===== src/rtl/bcd_scan_display.sv =====
// Multi-digit BCD up/down counter with prescaler, load and scanned 7-seg output.
// Optional: define LEADING_ZERO_BLANK_EN to blank leading zero digits.
module bcd_scan_display #(
    parameter int DIGITS   = 4,
    parameter int WIDTH    = 8,
    parameter int CNT_DIV  = 50,
    parameter int SCAN_DIV = 16
) (
    input  logic                  clk,
    input  logic                  rst,
    input  logic                  en,
    input  logic                  up,
    input  logic                  load,
    input  logic [4*DIGITS-1:0]   load_val,
    output logic [4*DIGITS-1:0]   out,
    output logic                  wrap,
    output logic [DIGITS-1:0]     dig_sel,
    output logic [WIDTH-1:0]      seg7
);

    localparam int PW = (CNT_DIV > 1) ? $clog2(CNT_DIV) : 1;
    localparam int SW = (SCAN_DIV > 1) ? $clog2(SCAN_DIV) : 1;
    localparam int IW = (DIGITS > 1) ? $clog2(DIGITS) : 1;

    logic [PW-1:0]       pre_q, pre_d;
    logic [SW-1:0]       scan_q, scan_d;
    logic [IW-1:0]       idx_q, idx_d;
    logic [4*DIGITS-1:0] cnt_q, cnt_d;
    logic                wrap_q, wrap_d;
    logic [DIGITS-1:0]   dig_sel_q, dig_sel_d;
    logic [WIDTH-1:0]    seg7_q, seg7_d;

    logic [4*DIGITS-1:0] step, clamped;
    logic                carry, tick;
    logic [3:0]          cur;

    function automatic logic [7:0] decode(input logic [3:0] d);
        case (d)
            4'd0:    decode = 8'h3F;
            4'd1:    decode = 8'h06;
            4'd2:    decode = 8'h5B;
            4'd3:    decode = 8'h4F;
            4'd4:    decode = 8'h66;
            4'd5:    decode = 8'h6D;
            4'd6:    decode = 8'h7D;
            4'd7:    decode = 8'h07;
            4'd8:    decode = 8'h7F;
            4'd9:    decode = 8'h6F;
            default: decode = 8'h00;
        endcase
    endfunction

    // Ripple carry/borrow chain; a carry out of the top digit is the wrap.
    always_comb begin
        logic [3:0] dg;
        step  = cnt_q;
        carry = 1'b1;
        for (int i = 0; i < DIGITS; i++) begin
            dg = cnt_q[4*i +: 4];
            if (carry) begin
                if (up) begin
                    if (dg == 4'd9) dg = 4'd0;
                    else begin dg = dg + 4'd1; carry = 1'b0; end
                end else begin
                    if (dg == 4'd0) dg = 4'd9;
                    else begin dg = dg - 4'd1; carry = 1'b0; end
                end
            end
            step[4*i +: 4] = dg;
        end
    end

    always_comb begin
        clamped = load_val;
        for (int i = 0; i < DIGITS; i++) begin
            if (load_val[4*i +: 4] > 4'd9) clamped[4*i +: 4] = 4'd9;
        end
    end

    assign tick = en && (pre_q == PW'(CNT_DIV - 1));

    always_comb begin
        pre_d  = pre_q;
        cnt_d  = cnt_q;
        wrap_d = 1'b0;
        if (load) begin
            cnt_d = clamped;
            pre_d = '0;
        end else if (tick) begin
            cnt_d  = step;
            pre_d  = '0;
            wrap_d = carry;
        end else if (en) begin
            pre_d = pre_q + 1'b1;
        end
    end

    always_comb begin
        scan_d = scan_q + 1'b1;
        idx_d  = idx_q;
        if (scan_q == SW'(SCAN_DIV - 1)) begin
            scan_d = '0;
            idx_d  = (idx_q == IW'(DIGITS - 1)) ? '0 : idx_q + 1'b1;
        end
    end

    assign cur = cnt_q[4*int'(idx_q) +: 4];

`ifdef LEADING_ZERO_BLANK_EN
    logic [DIGITS-1:0] shown;
    always_comb begin
        logic nz;
        nz    = 1'b0;
        shown = '0;
        for (int i = DIGITS - 1; i >= 0; i--) begin
            nz       = nz | (|cnt_q[4*i +: 4]);
            shown[i] = nz || (i == 0);
        end
    end
`endif

    always_comb begin
        dig_sel_d        = '0;
        dig_sel_d[idx_q] = 1'b1;
        seg7_d           = decode(cur);
`ifdef LEADING_ZERO_BLANK_EN
        if (!shown[idx_q]) seg7_d = '0;
`endif
    end

    always_ff @(posedge clk) begin
        if (!rst) begin
            pre_q     <= '0;
            scan_q    <= '0;
            idx_q     <= '0;
            cnt_q     <= '0;
            wrap_q    <= 1'b0;
            dig_sel_q <= '0;
            seg7_q    <= '0;
        end else begin
            pre_q     <= pre_d;
            scan_q    <= scan_d;
            idx_q     <= idx_d;
            cnt_q     <= cnt_d;
            wrap_q    <= wrap_d;
            dig_sel_q <= dig_sel_d;
            seg7_q    <= seg7_d;
        end
    end

    assign out     = cnt_q;
    assign wrap    = wrap_q;
    assign dig_sel = dig_sel_q;
    assign seg7    = seg7_q;

endmodule

===== config.mk =====
export PLATFORM = asap7
export DESIGN_NAME = bcd_scan_display
export DESIGN_NICKNAME = d
export VERILOG_FILES = /design/src/rtl/bcd_scan_display.sv
export SDC_FILE = /design/constraint.sdc
export NUM_CORES = 1
export LEC_CHECK = 0
export ABC_AREA = 1
export BUFFER_PORTS_ARGS = -buffer_cell BUFx2_ASAP7_75t_R
export CORE_MARGIN = 1.5
export CORE_UTILIZATION = 50
export CORNER = TC
export DETAILED_ROUTE_END_ITERATION = 8
export PLACE_DENSITY = 0.84
export SLEW_MARGIN = 20
export SYNTH_ARGS = -nofsm -noshare
export SYNTH_HDL_FRONTEND = slang
export SYNTH_SLANG_ARGS = --single-unit

===== constraint.sdc =====
# times in ps, capacitances in fF
create_clock -name clk -period 275 [get_ports clk]
set_input_delay 0 -clock clk [delete_from_list [all_inputs] [get_ports clk]]
set_output_delay 0 -clock clk [all_outputs]
set_load 2 [all_outputs]

# Yosys cells after proc, flatten, opt, wreduce, memory -nomap -nowiden
# Memory sizes are Yosys's and may differ from the RTL's. A register that Yosys moved wholly into a read port is not among the register bits.
# Cells that the tools add are included.
[op_classes]
n_eq_ne = 7
reduce_logical = 17
add_sub_neg = 11
n_shift = 1
bitwise = 3
div_mod_pow = 0
order_cmp = 6
mul = 0
n_mux = 38
[op_table]
columns = ["op", "count"]
rows = [
  ["two-way mux 4 bit", 19],
  ["two-way mux 16 bit", 2],
  ["adder 4 x 1 -> 4 bit, second input constant", 5],
  ["equality test 4 bit, second input constant", 5],
  ["greater-than comparator 4 bit, second input constant", 4],
  ["logical NOT 4 bit", 4],
  ["variable part select 16 x 5 -> 4 bit", 1],
  ["subtractor 4 x 1 -> 4 bit, second input constant", 4],
  ["two-way mux 1 bit", 15],
  ["nonzero test 2 bit", 4],
  ["adder 6 x 1 -> 6 bit, second input constant", 1],
  ["equality test 6 bit, second input constant", 1],
  ["AND reduction 2 bit", 3],
  ["OR reduction 4 bit", 1],
  ["less-than comparator 2 x 3 -> 1 bit, second input constant", 1],
  ["NOT 1 bit", 3],
  ["OR reduction 3 bit", 1],
  ["adder 2 x 1 -> 2 bit, second input constant", 1],
  ["demux 1 bit (select 2 bit)", 1],
  ["equality test 2 bit, second input constant", 1],
  ["greater-or-equal comparator 2 x 1 -> 1 bit, second input constant", 1],
  ["logical AND 1 bit", 2],
  ["two-way mux 2 bit", 1],
  ["OR reduction 2 bit", 1],
  ["logical NOT 1 bit", 1],
]
[word_totals]
latchBits = 0
input_bits = 21
memories = 1
out_inout_bits = 29
ff_bits = 41
ramBits = 0
romBits = 112
[memory_table]
columns = ["name", "words", "word_bits", "rd", "rd_ports_with_merged_regs", "write_ports", "line", "source"]
rows = [
  ["(no name shown)", 16, 7, 1, 1, 0, "38", "case (d)"],
]

# Longest topological paths before layout
# Gate-level depths: netlist of run 1.
[depth]
word_depth = 8
ltp_mapped = 10
mapped_depth_nobuf = 9

# Least setup slack after synthesis of run 1
# No wires, ideal clock.
[synth_timing]
path_kind = "register to register"
start = "reg idx_q[1]"
end = "reg seg7_q[2], in the netlist seg7[2]"
arrival_ps = 243.1
path_buffers = 0
required_time_ps = 254.3
synth_period_minus_slack_ps = 263.8
stages_incl_launch_ff = 8
setup_ps = 20.7
slack_ps = 11.2
path_cell_list = "DFFHQNx1 NOR2x1 AO22x2 NOR2x2 INVx3 NOR2x2 OAI21x1 AOI21x1"
[synth_between]
elab_chain_cells = 1
[synth_lines]
columns = ["item", "line", "source"]
rows = [
  ["start: declaration", "27", "logic [IW-1:0] idx_q, idx_d;"],
  ["start signal: assignment", "143", "idx_q <= idx_d;"],
  ["variable part select 16 x 5 -> 4 bit", "107", "assign cur = cnt_q[4*int'(idx_q) +: 4];"],
  ["end: declaration", "31", "logic [WIDTH-1:0] seg7_q, seg7_d;"],
]
# Every way passes these cells.
# A chain may end at the register's enable or synchronous reset.

# Final worst setup path of run 1
[layout_timing]
start = "reg idx_q[0]"
end = "reg seg7_q[3], in the netlist seg7[3]"
# The elaborated chain is that of the path after synthesis.

==> results of run 1 <==
timing repair:
action,CTS,global route
endpoints found under the setup margin,1,9
hold buffers,38,0
setup buffers,0,4
pin swaps,0,1
gates resized for setup,1,3
hold endpoints to repair,31,0
critical path: stages (launching register included):
cell and delay [ps]:
DFFHQNx2 85, INVx3 22, NOR2x2 17, AO22x2 32
NOR2x2 16, BUFx3 24, NAND2x1 14, XOR2x2 30
AOI21x1 12
cell usage after synthesis, drive strengths merged:
cell | instances | area [um^2]
AND2 | 13 | 1.14
OA21 | 18 | 1.84
BUF | 13 | 1.21
AOI21 | 25 | 2.92
AOI211 | 1 | 0.175
OAI21 | 27 | 3.15
NOR2 | 46 | 4.43
AND4 | 2 | 0.204
OR2 | 1 | 0.0875
DFFHQN | 40 | 11.7
AOI22 | 4 | 0.583
TIELO | 1 | 0.0437
NOR3 | 1 | 0.160
AND3 | 12 | 1.05
OAI22 | 2 | 0.292
XOR2 | 8 | 1.28
NAND2 | 36 | 3.21
NAND3 | 6 | 1.22
AO21 | 29 | 2.54
INV | 68 | 3.25
OR3 | 5 | 0.437
OR4 | 1 | 0.102
AO22 | 5 | 0.685
where the power goes:
group | leakage, nW | internal (W) | switching, W
combinational | 33.8 | 0.0000710 | 0.0000839
clock | 0.691 | 0.0000332 | 0.0000571
sequential | 9.08 | 0.000183 | 0.00000935
total | 43.6 | 0.000287 | 0.000150
state kept, by name (all words and copies together), names as in the netlist:
register	cells
scan_q	4
wrap	1
out	16
dig_sel	4
seg7	7
pre_q	6
idx_q	2
per-stage QoR:
step	utilization	setup slack, ps	hold WS (ps)	area (um^2)	power [W]
2_1_floorplan	-	11.2	14.7	41.7	0.000312
3_3_place_gp	0.593	11.4	41.2	47.9	0.000341
3_5_place_dp	0.593	2.56	43.0	47.9	0.000343
4_1_cts	0.635	2.92	0.501	51.4	0.000438
5_1_grt	0.641	0.769	0.290	51.8	0.000454
6_report	0.641	9.49	2.06	51.8	0.000437
area by class of cell:
cell class              count  share of cell area
tie cells                   1            0.000844
repair buffers            113               0.168
clock inverters             1             0.00141
flip-flops and latches     40               0.226
inverters                  68              0.0630
multi-input cells         242               0.493
well taps                  66              0.0371
clock buffers               7              0.0115
kinds of logic after synthesis:
logic type | Yosys count | share of synthesized area
buffers and inverters | 81 | 0.107
XOR/XNOR | 8 | 0.0308
AO/OA/AOI/OAI | 111 | 0.292
AND/OR/NAND/NOR | 123 | 0.289
flip-flops | 40 | 0.280
other | 1 | 0.00105
how the worst max path moves through the flow:
stage,cells past startpoint,slack [ps],endpoint
after global placement,8,11,seg7[3]
final,8,9,seg7[3]
after CTS,8,3,seg7[3]
after floorplan,7,11,seg7[2]
after global routing,8,0.8,seg7[3]
after detailed placement,8,3,seg7[1]
routing by layer:
layer	vias up	GRT usage	wire length [um]
M1	1373	-	-
M2	1682	0.149	293
M3	179	0.142	396
M4	29	0.0246	88
M5	0	0.0190	24
M6	0	0	0
M7	-	0	0
==> impl_metrics.py, run 1 <==
metrics = {
    "timing": {
        "rsz0062_at_grt": "no",
        "period_share": 0.965,
        "setup_tns_ps": 0,
        "setup_viol": 0,
        "max-slew-margin-rel": 0.764,
        "max_freq_mhz": 3770,
        "skew_ps": 4.83,
        "post-route-min-period_ps": 266,
        "hold_violations": 0,
        "worst_pin_slew_ps": 75.4,
        "maxSlewViolCount": 0,
    },
    "global_routing": {
        "overflow": 0,
        "grt_max_degree": 15,
        "grt_pass1_wl_um": 1380,
        "gr-usage-all-layers": 0.0689,
        "grt_pass1_vias": 3130,
    },
    "drt": {
        "vias": 3263,
        "drt-initial-drc-count": 54,
        "wl_um": 803,
        "drtPass1Iterations": 2,
        "ant_nets": 0,
        "vias_per_cell": 6.07,
        "wl_per_cell_um": 1.49,
        "drcViolationCount": 0,
    },
    "floorplan": {
        "coreArea_um2": 80.8,
        "die-area_um2": 147,
        "io_pins": 50,
        "die_h_um": 12.1,
        "num_rows": 33,
        "initial_utilization": 0.516,
        "die_w_um": 12.1,
    },
    "synth": {
        "synth_cell_types": 33,
        "synth.avg_cell_area_um2": 0.114,
        "synth_seq_cells": 40,
        "synth_warnings": 2,
        "synth_fp_nets": 385,
        "synth_cells": 364,
        "yosysSeqAreaShare": 0.280,
        "netlist_area_um2": 41.7,
    },
    "finish": {
        "multiInputGateArea_um2": 25.6,
        "antenna_cells": 0,
        "final_nets": 492,
        "final_common_cell": "BUFx2",
        "instances_no_fill": 538,
        "layout_common_cells": "BUFx2 (91), INVx1 (52), NOR2x1 (38), DFFHQNx1 (38), NAND2x1 (35)",
        "nFillCells": 414,
        "drive_gt1_frac": 0.407,
        "syn_to_final_growth_pct": 24.4,
        "register_area_um2": 11.7,
    },
    "cts": {
        "clk_pin_slew_ps": 37,
        "cts_root_buffer": "BUFx2",
        "insertion_delay_ps": 55,
        "cts_tree": "built",
        "htree_levels": 2,
        "clock-sinks": 40,
        "cts.path.max_buffers": 2,
        "cts-buffers-inserted": 5,
    },
    "place": {
        "dpl.cell_count": 488,
        "hpwl_um": 628,
        "gp_congestion": 0.545,
        "portBuffers": 48,
    },
    "pwr": {
        "p_leak_nw": 43.6,
        "powerDensity_nw_per_um2": 8430,
        "vdd_drop_max_uv": 2330,
    },
    "critical_path": {
        "crit_type": "reg2reg",
        "reg2reg_slack_ps": 9,
        "required_ps": 317,
        "r2r_end": "seg7[3]",
        "worst_ep_arrival_time_ps": 308,
        "cp-end-kind": "flop",
        "cp_max_fo": 5,
        "r2r_start": "idx_q[0]",
        "cp-start-kind": "flop",
        "r2r_cells": 8,
        "critPathLaunch": "idx_q[0]",
    },
    "run": {
        "drv_cap": 0,
    },
    "min_path": {
        "hold_path.class": "in2reg",
        "whs_path_depth": 5,
        "min-delay-start": "load_val[11]",
        "min_to": "out[11]",
    },
    "status": {
        "status": "finished clean",
    },
}
Power figures use the tool's default switching activity.
==> run 2, diff against run 1 <==
- CORE_MARGIN: 1.5 -> 0.75
- SLEW_MARGIN: 20 -> unset
==> impl_metrics.py, run 2 (same netlist as run 1, synthesis figures left out) <==
metrics = {
    "timing": {
        "skew_ps": 6.12,
        "hold_violations": 0,
        "setup_viol": 0,
        "period_share": 0.977,
        "maxSlewViolCount": 0,
        "max-slew-margin-rel": 0.726,
        "post-route-min-period_ps": 269,
        "worst_hold_slack_ps": 2.55,
        "max_freq_mhz": 3720,
        "rsz0062_at_grt": "yes",
        "worst_pin_slew_ps": 87.6,
        "fin_ws_ps": 6.37,
    },
    "drt": {
        "wl_um": 815,
        "drtPass1Iterations": 6,
        "wl_m4_um": 85,
        "ant_nets": 0,
        "vias_per_cell": 6.16,
        "vias": 3338,
        "wl_m2_um": 290,
        "dr_wl_m3_um": 418,
        "drt-initial-drc-count": 45,
        "drcViolationCount": 0,
        "wl_per_cell_um": 1.50,
    },
    "cts": {
        "htree_levels": 2,
        "clock-sinks": 40,
        "cts_tree": "built",
        "cts_root_buffer": "BUFx2",
        "cts.path.max_buffers": 2,
        "clk_pin_slew_ps": 42,
        "insertion_delay_ps": 56,
        "cts-buffers-inserted": 5,
    },
    "finish": {
        "layout_common_cells": "BUFx2 (91), INVx1 (51), NOR2x1 (39)",
        "largest_reg_flops": 16,
        "antenna_cells": 0,
        "final_common_cell": "BUFx2",
        "syn_to_final_growth_pct": 25.6,
        "final_nets": 496,
        "drive_gt1_frac": 0.418,
    },
    "place": {
        "gp_congestion": 0.557,
        "dpl_worst_slack_ps": 1.93,
        "hpwl_um": 621,
        "portBuffers": 48,
    },
    "critical_path": {
        "crit_type": "reg2reg",
        "cp_max_fo": 5,
        "cp-start-kind": "flop",
        "cp-end-kind": "flop",
        "worst_ep_arrival_time_ps": 308,
        "reg2reg_slack_ps": 6,
        "required_ps": 315,
    },
    "floorplan": {
        "coreArea_um2": 80.8,
        "die-area_um2": 113,
        "initial_utilization": 0.516,
        "die_w_um": 10.6,
        "die_h_um": 10.6,
        "io_pins": 50,
        "num_rows": 33,
    },
    "min_path": {
        "hold_path.class": "in2reg",
    },
    "status": {
        "status": "finished clean",
    },
    "pwr": {
        "powerDensity_nw_per_um2": 8800,
        "vdd_drop_max_uv": 2310,
        "p_leak_nw": 44.7,
    },
    "run": {
        "drv_cap": 0,
    },
    "global_routing": {
        "grt_pass1_wl_um": 1380,
        "grt_max_degree": 15,
        "overflow": 0,
        "gr-usage-all-layers": 0.0937,
        "grt_pass1_vias": 3236,
    },
}
run 2: cell types whose count changed in the layout (fill, tap and decap cells not counted), moves of 2 or more:
cell	delta
BUFx10	+2
BUFx3	+5
DFFHQNx1	-3
INVx3	-2
BUFx4f	-2
DFFHQNx2	+3
INVx2	+2
run 2: path summary, 6_finish.rpt:
kind                   from         to  cells after the start
hold reg to reg   scan_q[1]  scan_q[1]                      2
setup reg to reg   idx_q[1]    seg7[3]                      7
hold / removal         load     out[1]                      5
setup / recovery   idx_q[1]    seg7[3]                      7
run 2: metrics by stage:
step / instances / util / setup TNS (ps) / total power [W] / instance area, um^2
after CTS: 535 / 0.639 / 0 / 0.000458 / 51.6
after floorplan: 364 / - / 0 / 0.000312 / 41.7
after global routing: 542 / 0.647 / -4.33 / 0.000475 / 52.3
after detailed placement: 489 / 0.594 / 0 / 0.000343 / 48.0
after global placement: 489 / 0.594 / 0 / 0.000340 / 48.0
final: 542 / 0.647 / 0 / 0.000460 / 52.3
run 2: repair_timing:
action,4_1_cts,5_1_grt
gates resized for setup,1,5
hold buffers,38,0
setup buffers,0,7
setup endpoints to repair,2,11
hold endpoints to repair,33,0
pin swaps,0,3
run 2: cell type report:
| cell class | count | area, um^2 |
|---|---|---|
| tie cells | 1 | 0.0437 |
| clock inverters | 1 | 0.102 |
| fillers | 430 | 28.5 |
| flip-flops and latches | 40 | 11.7 |
| inverters | 68 | 3.27 |
| multi-input cells | 242 | 25.5 |
| clock buffers | 7 | 0.773 |
| repair buffers | 117 | 8.98 |
| well taps | 66 | 1.92 |
run 2: power by group:
group | total [W] | switching (W) | internal [W]
logic | 0.000156 | 0.0000843 | 0.0000717
registers | 0.000193 | 0.00000976 | 0.000183
clock network | 0.000112 | 0.0000603 | 0.0000513
total | 0.000460 | 0.000154 | 0.000306
run 2: metal layers:
metal | up-vias | share of wire | global-route usage
M6 | 0 | 0 | 0
M3 | 181 | 0.51 | 0.205
M1 | 1381 | - | -
M4 | 28 | 0.10 | 0.0269
M7 | - | 0 | 0
M5 | 0 | 0.026 | 0.0246
M2 | 1748 | 0.36 | 0.195
run 2: critical path: stages, from the launching register on:
cell and delay [ps]:
DFFHQNx2 81, NOR2x1 34, AO22x2 37, NOR2x2 16, BUFx3 25, NAND2x1 17
XOR2x2 31, AOI21x1 12
==> run 3, diff against run 2 <==
- CORE_UTILIZATION: 50 -> 35
- PLACE_DENSITY: 0.84 -> 0.66
==> impl_metrics.py, run 3 (same netlist as run 1, synthesis figures left out) <==
metrics = {
    "finish": {
        "antenna_cells": 0,
        "syn_to_final_growth_pct": 25.5,
        "nFillCells": 589,
        "final_nets": 486,
        "largest_reg_flops": 16,
        "drive_gt1_frac": 0.403,
        "layout_common_cells": "BUFx2 (77), INVx1 (52), NOR2x1 (39)",
        "final_common_cell": "BUFx2",
    },
    "critical_path": {
        "critPathTopFamily": "simple AND/OR/NAND/NOR gates",
        "r2r_cells": 6,
        "path_buf_inv": 0,
        "cp-start-kind": "flop",
        "reg2reg_slack_ps": 12,
        "cp_max_fo": 6,
        "cp-end-kind": "flop",
        "r2r_start": "idx_q[1]",
        "worst_ep_arrival_time_ps": 315,
        "cpMostUsedCell": "NOR2x2",
        "cpMaxStageDelayCell": "DFFHQNx2",
        "cpPeakStageDelay_ps": 78,
        "crit_type": "reg2reg",
        "required_ps": 327,
        "r2r_end": "seg7[1]",
        "path_cells": "NOR2x1, AOI22x1, NAND3x2, NOR2x2, OAI21x1, NOR2x2",
    },
    "drt": {
        "wl_m4_um": 63,
        "wl_um": 804,
        "drtPass1Iterations": 3,
        "vias_per_cell": 5.81,
        "wl_m2_um": 322,
        "wl_per_cell_um": 1.47,
        "vias": 3170,
        "ant_nets": 0,
        "drt-initial-drc-count": 79,
        "drcViolationCount": 0,
        "dr_wl_m3_um": 398,
    },
    "pwr": {
        "vdd_drop_max_uv": 3810,
        "combinationalPowerShare": 0.315,
        "pwr-share-seq": 0.399,
        "clkPwrFrac": 0.285,
        "powerDensity_nw_per_um2": 9270,
        "switching_power_w": 0.000151,
        "p_int_w": 0.000333,
        "swShare": 0.312,
        "p_leak_nw": 44.2,
    },
    "place": {
        "gp_congestion": 0.556,
        "hpwl_um": 649,
        "portBuffers": 48,
        "dpl_worst_slack_ps": 4.41,
    },
    "cts": {
        "insertion_delay_ps": 57,
        "cts_root_buffer": "BUFx4",
        "cts_tree": "built",
        "cts.path.max_buffers": 2,
        "cts-buffers-inserted": 5,
        "htree_levels": 2,
        "clk_pin_slew_ps": 24,
        "clock-sinks": 40,
    },
    "timing": {
        "post-route-min-period_ps": 263,
        "max_freq_mhz": 3810,
        "setup_tns_ps": 0,
        "period_share": 0.955,
        "hold_violations": 1,
        "worst_pin_slew_ps": 87.6,
        "maxSlewViolCount": 0,
        "skew_ps": 3.06,
        "max-slew-margin-rel": 0.726,
        "fin_ws_ps": 12.3,
        "rsz0062_at_grt": "no",
        "worst_hold_slack_ps": -0.796,
        "setup_viol": 0,
    },
    "min_path": {
        "whs_path_depth": 5,
        "min-delay-start": "load_val[4]",
        "min_to": "out[4]",
        "hold_path.class": "in2reg",
    },
    "global_routing": {
        "grt_pass1_vias": 3035,
        "grt_pass1_wl_um": 1320,
        "grt_max_degree": 15,
        "gr-usage-all-layers": 0.0660,
        "overflow": 0,
    },
    "floorplan": {
        "die-area_um2": 154,
        "die_h_um": 12.4,
        "initial_utilization": 0.355,
        "coreArea_um2": 117,
        "num_rows": 40,
        "die_w_um": 12.4,
        "io_pins": 50,
    },
    "status": {
        "status": "finished, violations left",
        "violations": "negative hold slack",
    },
    "run": {
        "drv_cap": 0,
    },
}
==> run 3: cell count changes in the layout (fill, tap and decap cells not counted) <==
cell    delta
BUFx2     -14
BUFx4      +5
BUFx10     -2
BUFx24     +1
BUFx3      -1
BUFx4f     +1
BUFx6f     +1
INVx1      +1
INVx2      -1
INVx5      -1
==> run 3: layout make-up <==
class	instances	area [um^2]	share of cell area
Sequential cell	40	11.7	0.224
Multi-Input combinational cell	242	25.5	0.487
Tie cell	1	0.0437	0.000836
Clock buffer	8	1.14	0.0217
Tap cell	80	2.33	0.0446
Inverter	68	3.25	0.0622
Timing Repair Buffer	107	8.31	0.159
==> run 3: power by group through the flow <==
stage / sequential (W) / clock (W) / combinational, W
6_report: 0.000194 / 0.000138 / 0.000153
5_1_grt: 0.000194 / 0.000145 / 0.000161
4_1_cts: 0.000194 / 0.000139 / 0.000150
3_5_place_dp: 0.000201 / 0 / 0.000143
3_3_place_gp: 0.000201 / 0 / 0.000142
2_1_floorplan: 0.000198 / 0 / 0.000114
==> run 3: worst min-delay path: stages <==
cell	delay, ps
BUFx2	15
NOR2x1	10
AOI22x1	9
BUFx2	18
OA21x2	22
==> run 3: stage by stage <==
| stage | cells | util | area [um^2] | hold WS, ps | power (W) |
|---|---|---|---|---|---|
| after floorplan | 364 | - | 41.7 | 14.7 | 0.000312 |
| after global placement | 504 | 0.414 | 48.5 | 41.7 | 0.000343 |
| after detailed placement | 504 | 0.414 | 48.5 | 42.7 | 0.000344 |
| after CTS | 539 | 0.440 | 51.6 | 0.129 | 0.000483 |
| after global routing | 546 | 0.446 | 52.3 | 0.666 | 0.000500 |
| final | 546 | 0.446 | 52.3 | -0.796 | 0.000485 |
==> run 3: how the worst max path moves through the flow <==
stage | start | end | slack (ps) | cells past startpoint
after global routing | idx_q[1] | seg7[1] | 0.2 | 6
after CTS | idx_q[0] | seg7[2] | 3 | 8
after global placement | idx_q[0] | seg7[3] | 11 | 8
final | idx_q[1] | seg7[1] | 12 | 6
after detailed placement | idx_q[0] | seg7[3] | 4 | 8
after floorplan | idx_q[1] | seg7[2] | 11 | 7
==> run 3: what timing repair did <==
| action | CTS | global route |
|---|---|---|
| hold buffers | 27 | 1 |
| endpoints found under the setup margin | 0 | 11 |
| resized for setup | 0 | 6 |
| setup buffers | 0 | 6 |
| hold endpoints to repair | 25 | 1 |
==> run 3: per-layer routing <==
layer  up-vias  global-route usage  part of all wire
M1        1361                   -                 -
M6           0                   0                 0
M3         136               0.139              0.50
M7           -                   0                 0
M5           0              0.0161             0.024
M4          24              0.0195             0.078
M2        1649               0.145              0.40
